[config.mk]
export PLATFORM = asap7
export DESIGN_NAME = scsa_seq_ctrl
export DESIGN_NICKNAME = d
export VERILOG_FILES = /design/src/rtl/scsa_pkg.sv /design/src/rtl/sum_block.sv /design/src/rtl/scsa_seq_ctrl.sv
export SDC_FILE = /design/constraint.sdc
export NUM_CORES = 1
export LEC_CHECK = 0
export ABC_AREA = 1
export BUFFER_PORTS_ARGS = -buffer_cell BUFx2_ASAP7_75t_R
export CAP_MARGIN = 10
export CORE_UTILIZATION = 45
export CORNER = TC
export CTS_BUF_LIST = BUFx4_ASAP7_75t_R
export DETAILED_ROUTE_END_ITERATION = 6
export GPL_TIMING_DRIVEN = 0
export PLACE_DENSITY = 0.69
export REMOVE_ABC_BUFFERS = 1
export SLEW_MARGIN = 0
export SYNTH_ARGS = -nofsm -noshare
export SYNTH_HDL_FRONTEND = slang
export SYNTH_SLANG_ARGS = --single-unit
export TNS_END_PERCENT = 20
[constraint.sdc]
# times in ps, capacitances in fF
create_clock -name clk -period 427 [get_ports clk]
set_clock_uncertainty 20 [all_clocks]
set_input_delay 21.35 -clock clk [delete_from_list [all_inputs] [get_ports clk]]
set_output_delay 21.35 -clock clk [all_outputs]
set_load 0.5 [all_outputs]
[src/rtl/scsa_pkg.sv]
// Shared definitions for the sequential slice adder controller: slice width,
// FSM encoding and helpers to derive slice count and counter width.
package scsa_pkg;

  localparam int SLICE_W = 4;

  typedef enum logic [1:0] {
    ST_IDLE = 2'd0,
    ST_RUN  = 2'd1,
    ST_DONE = 2'd2
  } state_t;

  function automatic int nslice(input int width);
    return width / SLICE_W;
  endfunction

  function automatic int cnt_width(input int n);
    return (n > 1) ? $clog2(n) : 1;
  endfunction

endpackage

[src/rtl/sum_block.sv]
// Four-bit sum block: adds two nibbles and an incoming carry, producing the
// nibble sum and its carry-out.
module sum_block
  import scsa_pkg::*;
(
  input  logic [SLICE_W-1:0] A_i,
  input  logic [SLICE_W-1:0] B_i,
  input  logic               Co_iprev,
  output logic [SLICE_W-1:0] S_i,
  output logic               Co_i
);

  logic [SLICE_W:0] sum_full;

  always_comb begin
    sum_full = {1'b0, A_i} + {1'b0, B_i} + {{SLICE_W{1'b0}}, Co_iprev};
    S_i      = sum_full[SLICE_W-1:0];
    Co_i     = sum_full[SLICE_W];
  end

endmodule

[src/rtl/scsa_seq_ctrl.sv]
// Sequential controller that time-shares one 4-bit sum block over WIDTH/4
// slices, LSB first, with an optional speculative (approximate) carry chain.
module scsa_seq_ctrl
  import scsa_pkg::*;
#(
  parameter int WIDTH = 16  // must be a multiple of SLICE_W
) (
  input  logic             clk,
  input  logic             rst,
  input  logic             in_valid,
  output logic             in_ready,
  input  logic [WIDTH-1:0] A_i,
  input  logic [WIDTH-1:0] B_i,
  input  logic             Cin_i,
  input  logic             approx_en,
  output logic             out_valid,
  input  logic             out_ready,
  output logic [WIDTH-1:0] S_o,
  output logic             Co_o,
  output logic             busy
);

  localparam int NSLICE = nslice(WIDTH);
  localparam int CNT_W  = cnt_width(NSLICE);
  localparam logic [CNT_W-1:0] LAST_CNT = CNT_W'(NSLICE - 1);

  state_t           state_q, state_d;
  logic [WIDTH-1:0] a_q, a_d;
  logic [WIDTH-1:0] b_q, b_d;
  logic [WIDTH-1:0] s_q, s_d;
  logic             approx_q, approx_d;
  logic             carry_q, carry_d;
  logic             co_q, co_d;
  logic [CNT_W-1:0] cnt_q, cnt_d;

  logic [SLICE_W-1:0] a_slices [NSLICE];
  logic [SLICE_W-1:0] b_slices [NSLICE];
  logic [SLICE_W-1:0] a_sl, b_sl, sum_s;
  logic               sum_co;

  for (genvar gi = 0; gi < NSLICE; gi++) begin : g_slice
    assign a_slices[gi] = a_q[gi*SLICE_W +: SLICE_W];
    assign b_slices[gi] = b_q[gi*SLICE_W +: SLICE_W];
  end

  assign a_sl = a_slices[cnt_q];
  assign b_sl = b_slices[cnt_q];

  sum_block u_sum_block (
    .A_i      (a_sl),
    .B_i      (b_sl),
    .Co_iprev (carry_q),
    .S_i      (sum_s),
    .Co_i     (sum_co)
  );

  always_comb begin
    state_d  = state_q;
    a_d      = a_q;
    b_d      = b_q;
    s_d      = s_q;
    approx_d = approx_q;
    carry_d  = carry_q;
    co_d     = co_q;
    cnt_d    = cnt_q;

    case (state_q)
      ST_IDLE: begin
        if (in_valid) begin
          a_d      = A_i;
          b_d      = B_i;
          approx_d = approx_en;
          carry_d  = Cin_i;
          cnt_d    = '0;
          s_d      = '0;
          co_d     = 1'b0;
          state_d  = ST_RUN;
        end
      end

      ST_RUN: begin
        for (int i = 0; i < NSLICE; i++) begin
          if (cnt_q == CNT_W'(i)) s_d[i*SLICE_W +: SLICE_W] = sum_s;
        end
        // The speculated carry into slice k+1 is A&B of the top bit of slice k.
        carry_d = approx_q ? (a_sl[SLICE_W-1] & b_sl[SLICE_W-1]) : sum_co;
        if (cnt_q == LAST_CNT) begin
          co_d    = sum_co;
          cnt_d   = '0;
          state_d = ST_DONE;
        end else begin
          cnt_d = cnt_q + 1'b1;
        end
      end

      ST_DONE: begin
        if (out_ready) state_d = ST_IDLE;
      end

      default: state_d = ST_IDLE;
    endcase
  end

  always_ff @(posedge clk) begin
    if (rst) begin
      state_q  <= ST_IDLE;
      a_q      <= '0;
      b_q      <= '0;
      s_q      <= '0;
      approx_q <= 1'b0;
      carry_q  <= 1'b0;
      co_q     <= 1'b0;
      cnt_q    <= '0;
    end else begin
      state_q  <= state_d;
      a_q      <= a_d;
      b_q      <= b_d;
      s_q      <= s_d;
      approx_q <= approx_d;
      carry_q  <= carry_d;
      co_q     <= co_d;
      cnt_q    <= cnt_d;
    end
  end

  assign in_ready  = (state_q == ST_IDLE);
  assign out_valid = (state_q == ST_DONE);
  assign busy      = (state_q != ST_IDLE);
  assign S_o       = s_q;
  assign Co_o      = co_q;

endmodule
Word-level counts from Yosys, hierarchy flattened --
Index checks and enable logic that the tools add are counted.
Operators by class: bitwise gates (word level) 2, reductions and logical operators 11, $add $sub $neg 3, $lt $le $gt $ge 1, eq/ne operators 11, muxes and demuxes 25
Operators by type and width (number):
- 4-bit two-way mux | 8
- 16-bit one-hot mux with 2 select lines | 1
- 4-bit binary-select mux with 2-bit select | 2
- 16-bit two-way mux | 1
- 3-bit AND reduction | 5
- 2-bit two-way mux | 5
- 2-bit inequality test, second input constant | 5
- 2-bit == test, second input constant | 3
- 2-bit one-hot mux with 3 select lines | 1
- 4-bit by 4-bit adder with 5-bit output | 1
- 5-bit by 1-bit adder with 5-bit output | 1
- 2-bit by 1-bit == test with 1-bit output, second input constant | 2
- 2-bit logical NOT | 2
- 1-bit two-way mux | 4
- 1-bit one-hot mux with 2 select lines | 2
- 2-bit one-hot mux with 2 select lines | 1
- 2-bit AND reduction | 2
- 2-bit nonzero test | 2
- 3-bit >= comparator, second input constant | 1
- 2-bit inverter with 3-bit output | 1
- 2-bit by 1-bit adder with 2-bit output, second input constant | 1
- 2-bit by 1-bit inequality test with 1-bit output, second input constant | 1
- 1-bit bitwise AND | 1
Word-level totals: output and inout port bits 20, register bits 55, input bits 38

Depth between registers and ports, before layout --
Gate-level depths: netlist of run 1.
word-level depth 8, depth in mapped cells 13, mapped depth without buffers 12

Hierarchy --
From an unflattened synthesis of run 1, not the netlist that was laid out.
Second synthesis, totals: cells, all modules 363, area total of the unflattened synthesis 42.749 µm²
Modules (own cells, without submodules):
- scsa_seq_ctrl | area each 40.314 µm², times used 1, cells each 340, seq. area each 16.038 µm²
- sum_block | area each 2.435 µm², times used 1, cells each 23, seq. area each 0.000 µm²

Least setup slack after synthesis of run 1 --
No wires, ideal clock.
kind flip-flop to flip-flop, start point reg cnt_q[0], end point reg s_q[10] (netlist: S_o[10]), buffers on the path 1, slack -17.9 ps, arrival 418.1 ps, setup time 6.8 ps, cell stages (with the launch flop) 11, required time 400.2 ps, cells stage by stage DFFHQNx1 BUFx6f NOR2x1 AO22x1 AO221x1 FAx1 FAx1 INVx1 FAx1 AO21x1 OA211x2
Between the ends: word-level cells in the longest chain between the ends 8
RTL lines:
- from (decl) | RTL line scsa_seq_ctrl.sv:34 | logic [CNT_W-1:0] cnt_q, cnt_d;
- from (signal assigned) | RTL line scsa_seq_ctrl.sv:122 | cnt_q <= cnt_d;
- 2-bit inverter with 3-bit output (not written as such) | RTL line scsa_seq_ctrl.sv:46, scsa_seq_ctrl.sv:47
- 4-bit binary-select mux with 2-bit select, on equally long branches | RTL line scsa_seq_ctrl.sv:46, scsa_seq_ctrl.sv:47
- 4-bit two-way mux, on equally long branches (2 in series) | RTL line scsa_seq_ctrl.sv:46, scsa_seq_ctrl.sv:47
- 4-bit by 4-bit adder with 5-bit output | RTL line sum_block.sv:16 | sum_full = {1'b0, A_i} + {1'b0, B_i} + {{SLICE_W{1'b0}}, Co_iprev};
- 5-bit by 1-bit adder with 5-bit output | RTL line sum_block.sv:16
- 4-bit two-way mux | RTL line scsa_seq_ctrl.sv:83 | if (cnt_q == CNT_W'(i)) s_d[i*SLICE_W +: SLICE_W] = sum_s;
- 16-bit one-hot mux with 2 select lines | RTL line scsa_seq_ctrl.sv:67 | case (state_q)
- to (signal assigned) | RTL line scsa_seq_ctrl.sv:109 | s_q <= '0;
- to (signal assigned) | RTL line scsa_seq_ctrl.sv:118 | s_q <= s_d;
- to (decl) | RTL line scsa_seq_ctrl.sv:30 | logic [WIDTH-1:0] s_q, s_d;
Parallel ways exist; a longest one is shown, timed or not. The select of a mux whose other input is x is not followed. A chain may end at the register's enable or synchronous reset.

Final worst setup path of run 1 --
start point reg cnt_q[0], end point reg s_q[2] (netlist: S_o[2])
The elaborated chain is that of the path after synthesis.

==> results of run 1 <==
==> layer usage <==
metal / routed length [um] / vias up / GRT usage [%]
M1: - / 1368 / -
M2: 301 / 1683 / 16.1
M3: 382 / 119 / 16.7
M4: 56 / 30 / 2.30
M5: 28 / 0 / 2.55
M6: 0 / 0 / 0
M7: 0 / - / 0
==> power by group <==
group	internal, uW	leakage [uW]	switching (uW)	total, uW
Combinational	59.6	0.0360	51.0	111
Sequential	167	0.0125	4.96	172
Clock	27.5	0.000870	48.2	75.7
Total	254	0.0493	104	358
==> area by class of cell <==
class	count	area, um2	share of cell area [%]
repair buffers	184	13.9	25.3
clock buffers	6	0.612	1.12
multi-input cells	172	18.6	34.1
flip-flops and latches	55	16.1	29.4
inverters	74	3.38	6.19
clock inverters	2	0.146	0.267
well taps	68	1.98	3.63
==> cells in the final DEF (no fill, tap or decap), types with 3 or more instances in the layout <==
cell type,n
NAND2x1,18
INVx1,69
AO32x1,4
BUFx2,166
AO21x1,17
AO22x1,3
OA21x2,67
AND2x2,5
INVx3,3
BUFx3,15
OA211x2,11
NOR2x1,4
DFFHQNx1,53
AOI21x1,21
BUFx6f,3
FAx1,3
NOR2x2,7
BUFx4,6
==> worst register-to-register path: stages (launching register included) <==
cell,delay [ps]
DFFHQNx2,77
BUFx6f,26
NOR2x2,14
AO22x2,29
AO221x1,36
FAx1,31
FAx1,33
INVx1,23
FAx1,44
BUFx3,27
AO21x1,21
OA211x2,35
==> final timing paths <==
path                    startpoint                   end  slack, ps  cells past startpoint
max          cnt_q[0]$_SDFFE_PP0P_   S_o[2]$_SDFFE_PP0P_          8                     11
min                            rst     Co_o$_SDFFE_PP0P_          9                      5
max reg2reg  cnt_q[0]$_SDFFE_PP0P_   S_o[2]$_SDFFE_PP0P_          8                     11
min reg2reg   S_o[14]$_SDFFE_PP0P_  S_o[14]$_SDFFE_PP0P_         42                      2
==> logic make-up (layout without fill, tap and decap cells) <==
logic type               count (synthesis)  after routing
buffers and inverters                   91            266
flip-flops                              55             55
AND/OR/NAND/NOR                         39             39
adder cells (fa/ha/maj)                  3              3
AO/OA/AOI/OAI                          130            130
==> through the flow <==
step                utilization, %  setup WS, ps  std cells
floorplan                        -         -53.8        301
global placement              51.6          -120        426
detailed placement            51.6          -122        426
CTS                           62.4         0.195        545
global route                  64.1         -5.45        561
finish                        64.1          8.47        561
==> cells in the mapped netlist, drive strengths merged <==
cell type / number
OAI21: 2
NAND3: 1
AOI21: 21
DFFHQN: 55
AO221: 2
OA211: 11
AO22: 4
AOI221: 2
BUF: 17
AND3: 2
NAND2: 20
FA: 3
NOR2: 11
INV: 74
AO21: 17
AO32: 4
OA21: 67
AND2: 5
==> repair_timing <==
action	CTS	global route
cloned	0	0
setup endpoints to repair	15	7
pin swaps	3	9
gates resized for setup	10	3
setup buffers	8	10
endpoints found under the hold margin	42	9
hold buffers	103	6
==> registers in the layout, summed over array words and instances, names as in the netlist <==
signal / cells
Co_o: 1
S_o: 16
a_q: 16
approx_q: 1
b_q: 16
carry_q: 1
cnt_q: 2
state_q: 2
==> impl_summary.txt, run 1 <==
----------------------------------------------------
[GRT]
  Via count of the first global-routing pass ... 3235
  Wire length of the first global-routing pass ... 1.30 mm
  Total track usage ... slightly below 8%
  Overall overflow remaining after global route ... 0
  Largest net degree at the start of global routing ... 45

[Pwr]
  VDD IR-drop max ... 1.79 mV
  Power per cell area ... 6560 nW/um2
  Overall Power ... roughly 360 uW
  Static Leak ... 0.0493 uW

[Yosys]
  Number of synthesis warnings ... 1
  Post-synthesis adder-cell area fraction ... 1.55%
  Top post-synthesis cells by area ... DFFHQNx1 (41%), OA21x2 (17%), INVx1 (7.7%)
  Share of the synthesized area in the top cell type ... between 40% and 50%
  Simple-gate portion of the synthesized area ... between 9 and 10%
  Post-synthesis share of cell area spent on xor and xnor gates ... 0%
  Seq cells post-synth ... 55
  Post-synth design cell area ... 39.4 um2
  Combinational family with the most area after synthesis ... compound AO/OA/AOI/OAI gates
  Synthesized instance count ... 318
  Portion of the post-synthesis area used by sequential elements ... 40.7%
  Library cell with the largest summed area after synthesis ... DFFHQNx1
  Average instance area after synthesis ... 0.124 um2
  Number of unique standard cell types used by synthesis ... 26
  Fraction of the mapped netlist area in compound gates ... 35.5%

[Place]
  HPWL Detailed ... between 400 and 500 um
  Placed inst area ... 44.0 um2
  Placer Congestion ... about 0.52
  Number of I/O port buffers ... 57

[Detailed routing]
  Number of nets with antenna violations after routing ... 0
  Total wire length after detailed routing ... 769 um
  Via count ... 3200
  Vias per cell ... 5.70
  Number of iterations in the first detailed-routing pass ... 3
  Detailed router's first-iteration violation count ... between 40 and 50
  Drt wl/cell ... 1.37 um
  Residual DRC count ... 0

[Floorplanning]
  Top-Level Pins ... 58
  Standard-cell row count ... 34
  Effective utilization at floorplan ... between 40% and 50%
  Standard cell core area ... 85.3 um2
  DIE WIDTH ... 11.4 um
  Die extent in y ... 11.4 um
  Die footprint ... 129 um2

[Setup path]
  Dominant cell type by count on the critical path ... FAx1
  Arr. time, crit path ... approximately 450 ps
  Number of buffer and inverter instances along the worst setup path ... 3
  Crit start category ... flop
  Max incr delay on CP ... 77 ps
  Worst path top cell family by delay ... compound AO/OA/AOI/OAI gates
  Element type at the critical path end ... flop
  Crit Path Max Fanout ... 6
  Slowest-stage cell, CP ... DFFHQNx2
  Critical path class ... reg2reg
  Critical path required time ... 463 ps
  Cell Chain, Critical Path ... BUFx6f -> NOR2x2 -> AO22x2 -> AO221x1 -> FAx1 -> FAx1 -> INVx1 -> FAx1 -> BUFx3 -> AO21x1 -> OA211x2

[Final layout]
  Ratio of cells with drive above 1 in the final layout ... 59.4%
  Final Net Count ... roughly 530
  Summed area of non-filler cells in the final layout ... 54.7 um2
  Number of antenna repair diodes ... 0
  Synthesis-to-layout area growth ... 38.6%
  Fill cell count ... 492

[Timing]
  Final period demand of the worst path ... 419 ps
  Minimum hold slack ... 9.33 ps
  Unrepaired setup endpoints after global routing ... true
  Final Max Slew Viols ... 0
  Max Freq ... 2390 MHz
  Final critical-path share of the clock period ... 98.0%
  Hold Violations, Final ... 0
  Post-route setup TNS ... 0 ps
  Slew @ Worst Pin ... 290 ps
  Final-report setup violation count ... 0
  Max-slew headroom at the worst pin ... 9.25%

[Clocking]
  Clock tree from TritonCTS ... done
  TritonCTS buffer count ... 5
  Cell at the root of the clock tree ... BUFx4
  Insertion delay to the later sink of the worst-skew pair ... 59 ps
  Clock sink total ... 55
  Maximum count of clock buffers along a single path ... 2
  H-tree depth ... 2
  Clk slew on worst S/H paths ... 29 ps

[Outcome]
  Run status ... complete, no violations

[Worst hold path]
  Class of the tightest hold or removal check ... in2reg

[Flow run]
  Number of max-capacitance violations reported ... 0

----------------------------------------------------
No activity file was read; power rests on OpenSTA's default activity.
==> inputs of run 2 (changes only) <==
- CORE_ASPECT_RATIO: unset -> 2
==> run 2 against run 1 <==
  * Critical path type unchanged
  * Design area grew 0.59%
  * Maximum frequency shrank 2.1%
  * The run now ends with negative setup slack unresolved
  * Total power down 1.9%
  * Hold slack improved by 0.38 ps
  * Die area rose by 1.8%
  * Largest power group unchanged
  * First-iteration DRC count up 39%
  * Highest routed layer unchanged
==> impl_summary.txt, run 2 (synthesis gave the netlist of run 1 again) <==
----------------------------------------------------
[Timing]
  Slack of the critical path ... -0.520 ps (-8.99 ps)
  Final critical-path share of the clock period ... 100% (+2.1 points)
  Final-report setup violation count ... 2 (+2)
  Minimum hold slack ... 9.71 ps (+0.380 ps)
  Final Max Slew Viols ... 0 (unchanged)
  Max Freq ... 2340 MHz (-2.1%)
  Final period demand of the worst path ... 428 ps (+8.99 ps)
  Post-route setup TNS ... -0.777 ps (-0.777 ps)
  Slew @ Worst Pin ... 293 ps (+2.83 ps)
  Max-slew headroom at the worst pin ... 8.37% (-0.88 points)
  Hold Violations, Final ... 0 (unchanged)
  Unrepaired setup endpoints after global routing ... true

[Setup path]
  Endpoint of the lowest-slack register-to-register path ... S_o[6]$_SDFFE_PP0P_
  Critical path required time ... 463 ps (about the same)
  Critical path class ... reg2reg
  Element type at the critical path end ... flop
  Depth of the worst register-to-register path ... 11 (unchanged)
  Beginning of the worst register-to-register path ... cnt_q[1]$_SDFFE_PP0P_
  Crit start category ... flop
  Slack of the worst reg-to-reg path ... -0.5 ps (-9 ps)
  Crit Path Max Fanout ... 7 (+1)
  Arr. time, crit path ... 464 ps (+10 ps)

[Floorplanning]
  Top-Level Pins ... 58 (unchanged)
  Standard cell core area ... 85.4 um2 (+0.14%)
  DIE WIDTH ... 8.62 um (-24%)
  Die extent in y ... 15.2 um (+34%)
  Standard-cell row count ... 48 (+41%)
  Effective utilization at floorplan ... 46.2% (-0.063 points)
  Die footprint ... 131 um2 (+1.8%)

[Detailed routing]
  Drt wl/cell ... 1.37 um (about the same)
  Total wire length after detailed routing ... 801 um (+4.2%)
  Number of nets with antenna violations after routing ... 0 (unchanged)
  Length of routed M3 wiring ... 460 um (+20%)
  Residual DRC count ... 0 (unchanged)
  Vias per cell ... 5.37 (-5.9%)
  Via count ... 3134 (-2.1%)
  Total routed wire length on the M2 layer ... 271 um (-10%)
  Detailed router's first-iteration violation count ... 68 (+39%)
  Number of iterations in the first detailed-routing pass ... 2 (-1)
  M4 wire len ... 42 um (-25%)

[Pwr]
  Overall Power ... 352 uW (-1.9%)
  Power per cell area ... 6400 nW/um2 (-2.4%)
  Static Leak ... 0.0483 uW (-2.0%)
  VDD IR-drop max ... 2.17 mV (+21%)

[Clocking]
  Clk slew on worst S/H paths ... 30 ps (about the same)
  TritonCTS buffer count ... 5 (unchanged)
  H-tree depth ... 2 (unchanged)
  Cell at the root of the clock tree ... BUFx4
  Clock tree from TritonCTS ... done
  Insertion delay to the later sink of the worst-skew pair ... 60 ps (about the same)
  Clock sink total ... 55 (unchanged)
  Maximum count of clock buffers along a single path ... 2 (unchanged)

[Place]
  Placer Congestion ... 0.510 (-2.1%)
  Number of I/O port buffers ... 57 (unchanged)
  Worst slack, placed ... -124 ps (-2.22 ps)
  HPWL Detailed ... 519 um (+7.0%)

[Outcome]
  Failing checks ... negative setup slack
  Run status ... finished, violations left

[GRT]
  Via count of the first global-routing pass ... 3251 (+0.49%)
  Largest net degree at the start of global routing ... 45 (unchanged)
  Overall overflow remaining after global route ... 0 (unchanged)
  Wire length of the first global-routing pass ... 1.34 mm (+3.2%)
  Total track usage ... 7.89% (+0.12 points)

[Final layout]
  Synthesis-to-layout area growth ... 39.4%
  Top library cells by usage in the layout, fill and taps aside ... BUFx2 (166), INVx1 (69), OA21x2 (67)
  Final Net Count ... 529 (-0.75%)
  Most common cell after layout, fill and taps aside ... BUFx2
  Fill cell count ... 494 (+0.41%)
  Number of antenna repair diodes ... 0 (unchanged)
  Ratio of cells with drive above 1 in the final layout ... 58.8% (-0.62 points)
  Final core utilization ... 64.4% (+0.29 points)

[Worst hold path]
  Worst Hold Path Cells ... 6 (+1)
  Class of the tightest hold or removal check ... in2reg
  Hold path startpoint ... out_ready
  Endpoint, Worst Hold ... state_q[1]$_SDFFE_PP0P_

[Flow run]
  Number of max-capacitance violations reported ... 0 (unchanged)

----------------------------------------------------
-- run 2: what timing repair did --
action	4_1_cts	5_1_grt
resized for setup	11	0
pin swaps	5	2
hold endpoints to repair	43	8
gates cloned	0	0
endpoints found under the setup margin	15	7
setup buffers	14	0
hold buffers	103	6
-- run 2: layer usage --
| metal | up-vias | part of all wire, % | GRT usage, % |
|---|---|---|---|
| M7 | - | 0 | 0 |
| M6 | 0 | 0 | 0 |
| M5 | 0 | 3.4 | 2.89 |
| M4 | 31 | 5.2 | 2.19 |
| M3 | 98 | 57 | 19.1 |
| M2 | 1646 | 34 | 13.7 |
| M1 | 1359 | - | - |
-- run 2: how the worst max path moves through the flow --
stage | to | startpoint | cells past startpoint | slack, ps
final | S_o[6]$_SDFFE_PP0P_ | cnt_q[1]$_SDFFE_PP0P_ | 11 | -0.5
after global placement | S_o[2]$_SDFFE_PP0P_ | cnt_q[0]$_SDFFE_PP0P_ | 10 | -117
after CTS | S_o[6]$_SDFFE_PP0P_ | cnt_q[1]$_SDFFE_PP0P_ | 11 | 0.3
after floorplan | S_o[10]$_SDFFE_PP0P_ | cnt_q[0]$_SDFFE_PP0P_ | 10 | -54
after detailed placement | S_o[6]$_SDFFE_PP0P_ | cnt_q[0]$_SDFFE_PP0P_ | 10 | -124
after global routing | S_o[6]$_SDFFE_PP0P_ | cnt_q[1]$_SDFFE_PP0P_ | 11 | -13
-- run 2: cell type report --
| type | count | area, um2 | share of cell area (%) |
|---|---|---|---|
| multi-input combinational | 172 | 18.7 | 34.0 |
| sequential | 55 | 16.1 | 29.2 |
| clock buffer | 5 | 0.510 | 0.928 |
| tap | 96 | 2.80 | 5.09 |
| inverter | 74 | 3.38 | 6.15 |
| timing repair buffer | 180 | 13.4 | 24.4 |
| clock inverter | 2 | 0.117 | 0.212 |
-- run 2: through the flow --
| step | instance area, um2 | cells |
|---|---|---|
| 2_1_floorplan | 37.8 | 301 |
| 4_1_cts | 54.6 | 578 |
| 5_1_grt | 55.0 | 584 |
| 3_3_place_gp | 44.8 | 454 |
| 6_report | 55.0 | 584 |
| 3_5_place_dp | 44.8 | 454 |
-- run 2: report_power, final --
part | internal [uW] | leakage, uW | total (uW) | switching (uW)
clock | 22.7 | 0.000699 | 69.7 | 47.0
combinational | 59.0 | 0.0351 | 110 | 51.2
sequential | 167 | 0.0125 | 172 | 4.73
total | 249 | 0.0483 | 352 | 103
-- run 2: critical path, stage by stage (launching register included) --
cell and delay, ps:
DFFHQNx2 71, BUFx6f 29, NOR2x2 17, AO22x1 28
AO221x1 37, FAx1 34, FAx1 34, INVx1 24
FAx1 45, BUFx3 27, AO21x1 21, OA211x2 35
==> inputs of run 3 (changes only) <==
- CORE_UTILIZATION: 45 -> 25
- PLACE_DENSITY: 0.69 -> 0.44
==> run 3 against run 2 <==
  * The run ends with negative hold slack unresolved
  * Non-clock buffer count shrank 2
  * Sequential power is essentially flat
  * Global-route usage shrank 2.7 points
  * Critical path depth is the same
  * Via count is essentially flat
  * Sequential share of layout area shrank 0.57 points
  * Critical path type unchanged
  * Largest cell class unchanged
  * Largest power group unchanged
  * Highest routed layer unchanged
==> impl_summary.txt, run 3 (synthesis gave the netlist of run 1 again) <==
----------------------------------------------------
[Final layout]
  Number of antenna repair diodes ... 0 (unchanged)
  Ratio of cells with drive above 1 in the final layout ... 58.6% (-0.17 points)
  Final Net Count ... 527 (-0.38%)
  Synthesis-to-layout area growth ... 42.2%
  Top library cells by usage in the layout, fill and taps aside ... BUFx2 (164), INVx1 (69), OA21x2 (67)
  Summed area of non-filler cells in the final layout ... 56.1 um2 (+2.0%)
  Most common cell after layout, fill and taps aside ... BUFx2

[Clocking]
  Clock sink total ... 55 (unchanged)
  Maximum count of clock buffers along a single path ... 2 (unchanged)
  Clock tree from TritonCTS ... done
  Insertion delay to the later sink of the worst-skew pair ... 60 ps (about the same)
  Clk slew on worst S/H paths ... 30 ps (about the same)
  H-tree depth ... 2 (unchanged)
  TritonCTS buffer count ... 5 (unchanged)
  Cell at the root of the clock tree ... BUFx4

[Place]
  Placer Congestion ... 0.524 (+2.8%)
  Number of I/O port buffers ... 57 (unchanged)
  Placed inst area ... 45.8 um2 (+2.2%)
  HPWL Detailed ... 614 um (+18%)

[Floorplanning]
  Standard-cell row count ... 65 (+35%)
  Standard cell core area ... 154 um2 (+81%)
  DIE WIDTH ... 10.9 um (+26%)
  Die footprint ... 215 um2 (+64%)
  Die extent in y ... 19.8 um (+30%)
  Top-Level Pins ... 58 (unchanged)
  Effective utilization at floorplan ... 25.5% (-21 points)

[Pwr]
  Overall Power ... 355 uW (+0.98%)
  Static Leak ... 0.0487 uW (+0.83%)
  Power per cell area ... 6330 nW/um2 (-0.98%)
  VDD IR-drop max ... 1.46 mV (-32%)

[GRT]
  Largest net degree at the start of global routing ... 45 (unchanged)
  Grt M2 use ... 9.58% (-4.2 points)
  Overall overflow remaining after global route ... 0 (unchanged)
  M4 usage in global routing ... 1.34% (-0.85 points)
  Busiest grt layer ... M3
  Total track usage ... 5.18% (-2.7 points)
  Via count of the first global-routing pass ... 3332 (+2.5%)
  Wire length of the first global-routing pass ... 1.44 mm (+7.5%)
  M3 global-route usage ... 11.8% (-7.3 points)

[Timing]
  Final-report setup violation count ... 0 (-2)
  Hold Violations, Final ... 5 (+5)
  Max Freq ... 2400 MHz (+2.8%)
  Final critical-path share of the clock period ... 97.4% (-2.7 points)
  Max-slew headroom at the worst pin ... 49.9% (+41 points)
  Final Max Slew Viols ... 0 (unchanged)
  Final period demand of the worst path ... 416 ps (-11.6 ps)
  Minimum hold slack ... -2.01 ps (-11.7 ps)
  Post-route setup TNS ... 0 ps (+0.777 ps)
  Unrepaired setup endpoints after global routing ... true
  Slew @ Worst Pin ... 160 ps (-133 ps)

[Outcome]
  Run status ... finished, violations left
  Failing checks ... negative hold slack

[Detailed routing]
  Number of iterations in the first detailed-routing pass ... 2 (unchanged)
  Length of routed M3 wiring ... 461 um (+0.22%)
  Residual DRC count ... 0 (unchanged)
  Vias per cell ... 5.08 (-5.3%)
  Detailed router's first-iteration violation count ... 26 (-62%)
  Number of nets with antenna violations after routing ... 0 (unchanged)
  Total routed wire length on the M2 layer ... 327 um (+21%)
  Total wire length after detailed routing ... 871 um (+8.7%)
  Via count ... 3131 (-0.096%)
  Drt wl/cell ... 1.41 um (+3.1%)
  M4 wire len ... 38 um (-9.5%)

[Setup path]
  Arr. time, crit path ... 454 ps (-9 ps)
  Critical path required time ... 465 ps (+2 ps)
  Crit Path Max Fanout ... 4 (-3)
  Element type at the critical path end ... flop
  Crit start category ... flop
  Critical path class ... reg2reg

[Worst hold path]
  Class of the tightest hold or removal check ... in2reg

[Flow run]
  Number of max-capacitance violations reported ... 0 (unchanged)

----------------------------------------------------
[run 3: changes by cell type in the layout (fill, tap and decap cells not counted), moves of 2 or more]
cell and change:
BUFx2 -2, BUFx6f +2, BUFx3 -3, INVx2 -2
[run 3: worst paths after layout]
check        slack [ps]                   end  cells after the start                   from
max                  11   S_o[6]$_SDFFE_PP0P_                     11  cnt_q[0]$_SDFFE_PP0P_
min                  -2   S_o[3]$_SDFFE_PP0P_                      4                    rst
max reg2reg          11   S_o[6]$_SDFFE_PP0P_                     11  cnt_q[0]$_SDFFE_PP0P_
min reg2reg          43  S_o[14]$_SDFFE_PP0P_                      2   S_o[14]$_SDFFE_PP0P_
[run 3: layout make-up]
| class | count | area, um2 |
|---|---|---|
| fill | 877 | 98.4 |
| inverter | 74 | 3.40 |
| timing repair buffer | 178 | 13.5 |
| tap | 130 | 3.79 |
| multi-input combinational | 172 | 18.6 |
| sequential | 55 | 16.1 |
| clock buffer | 6 | 0.612 |
| clock inverter | 1 | 0.0729 |
[run 3: metrics by stage]
stage / utilization (%) / setup WS, ps / instances
3_3_place_gp: 29.6 / -136 / 488
2_1_floorplan: - / -53.8 / 301
4_1_cts: 35.8 / 3.37 / 609
5_1_grt: 36.3 / -6.79 / 616
6_report: 36.3 / 11.1 / 616
3_5_place_dp: 29.6 / -138 / 488
[run 3: what timing repair did]
item | 4_1_cts | 5_1_grt
resized for setup | 11 | 0
setup endpoints to repair | 19 | 7
pin swaps | 5 | 8
setup buffers | 11 | 1
hold buffers | 103 | 4
endpoints found under the hold margin | 42 | 9
[run 3: power breakdown]
part / leakage, uW / switching (uW) / internal [uW]
clock: 0.000793 / 47.9 / 26.6
sequential: 0.0125 / 4.75 / 167
combinational: 0.0354 / 51.1 / 57.7
[run 3: worst max-delay path, cell delays in order (launching register included)]
cell and delay [ps]:
DFFHQNx2 74, BUFx6f 26, NOR2x2 12, AO22x1 27
AO221x1 37, FAx1 32, FAx1 34, INVx1 23
FAx1 44, BUFx3 27, AO21x1 22, OA211x2 35
[run 3: routing by layer]
layer / vias up / part of all wire (%)
M3: 87 / 53
M5: 0 / 5.1
M4: 36 / 4.4
M1: 1355 / -
M6: 0 / 0
M7: - / 0
M2: 1653 / 38
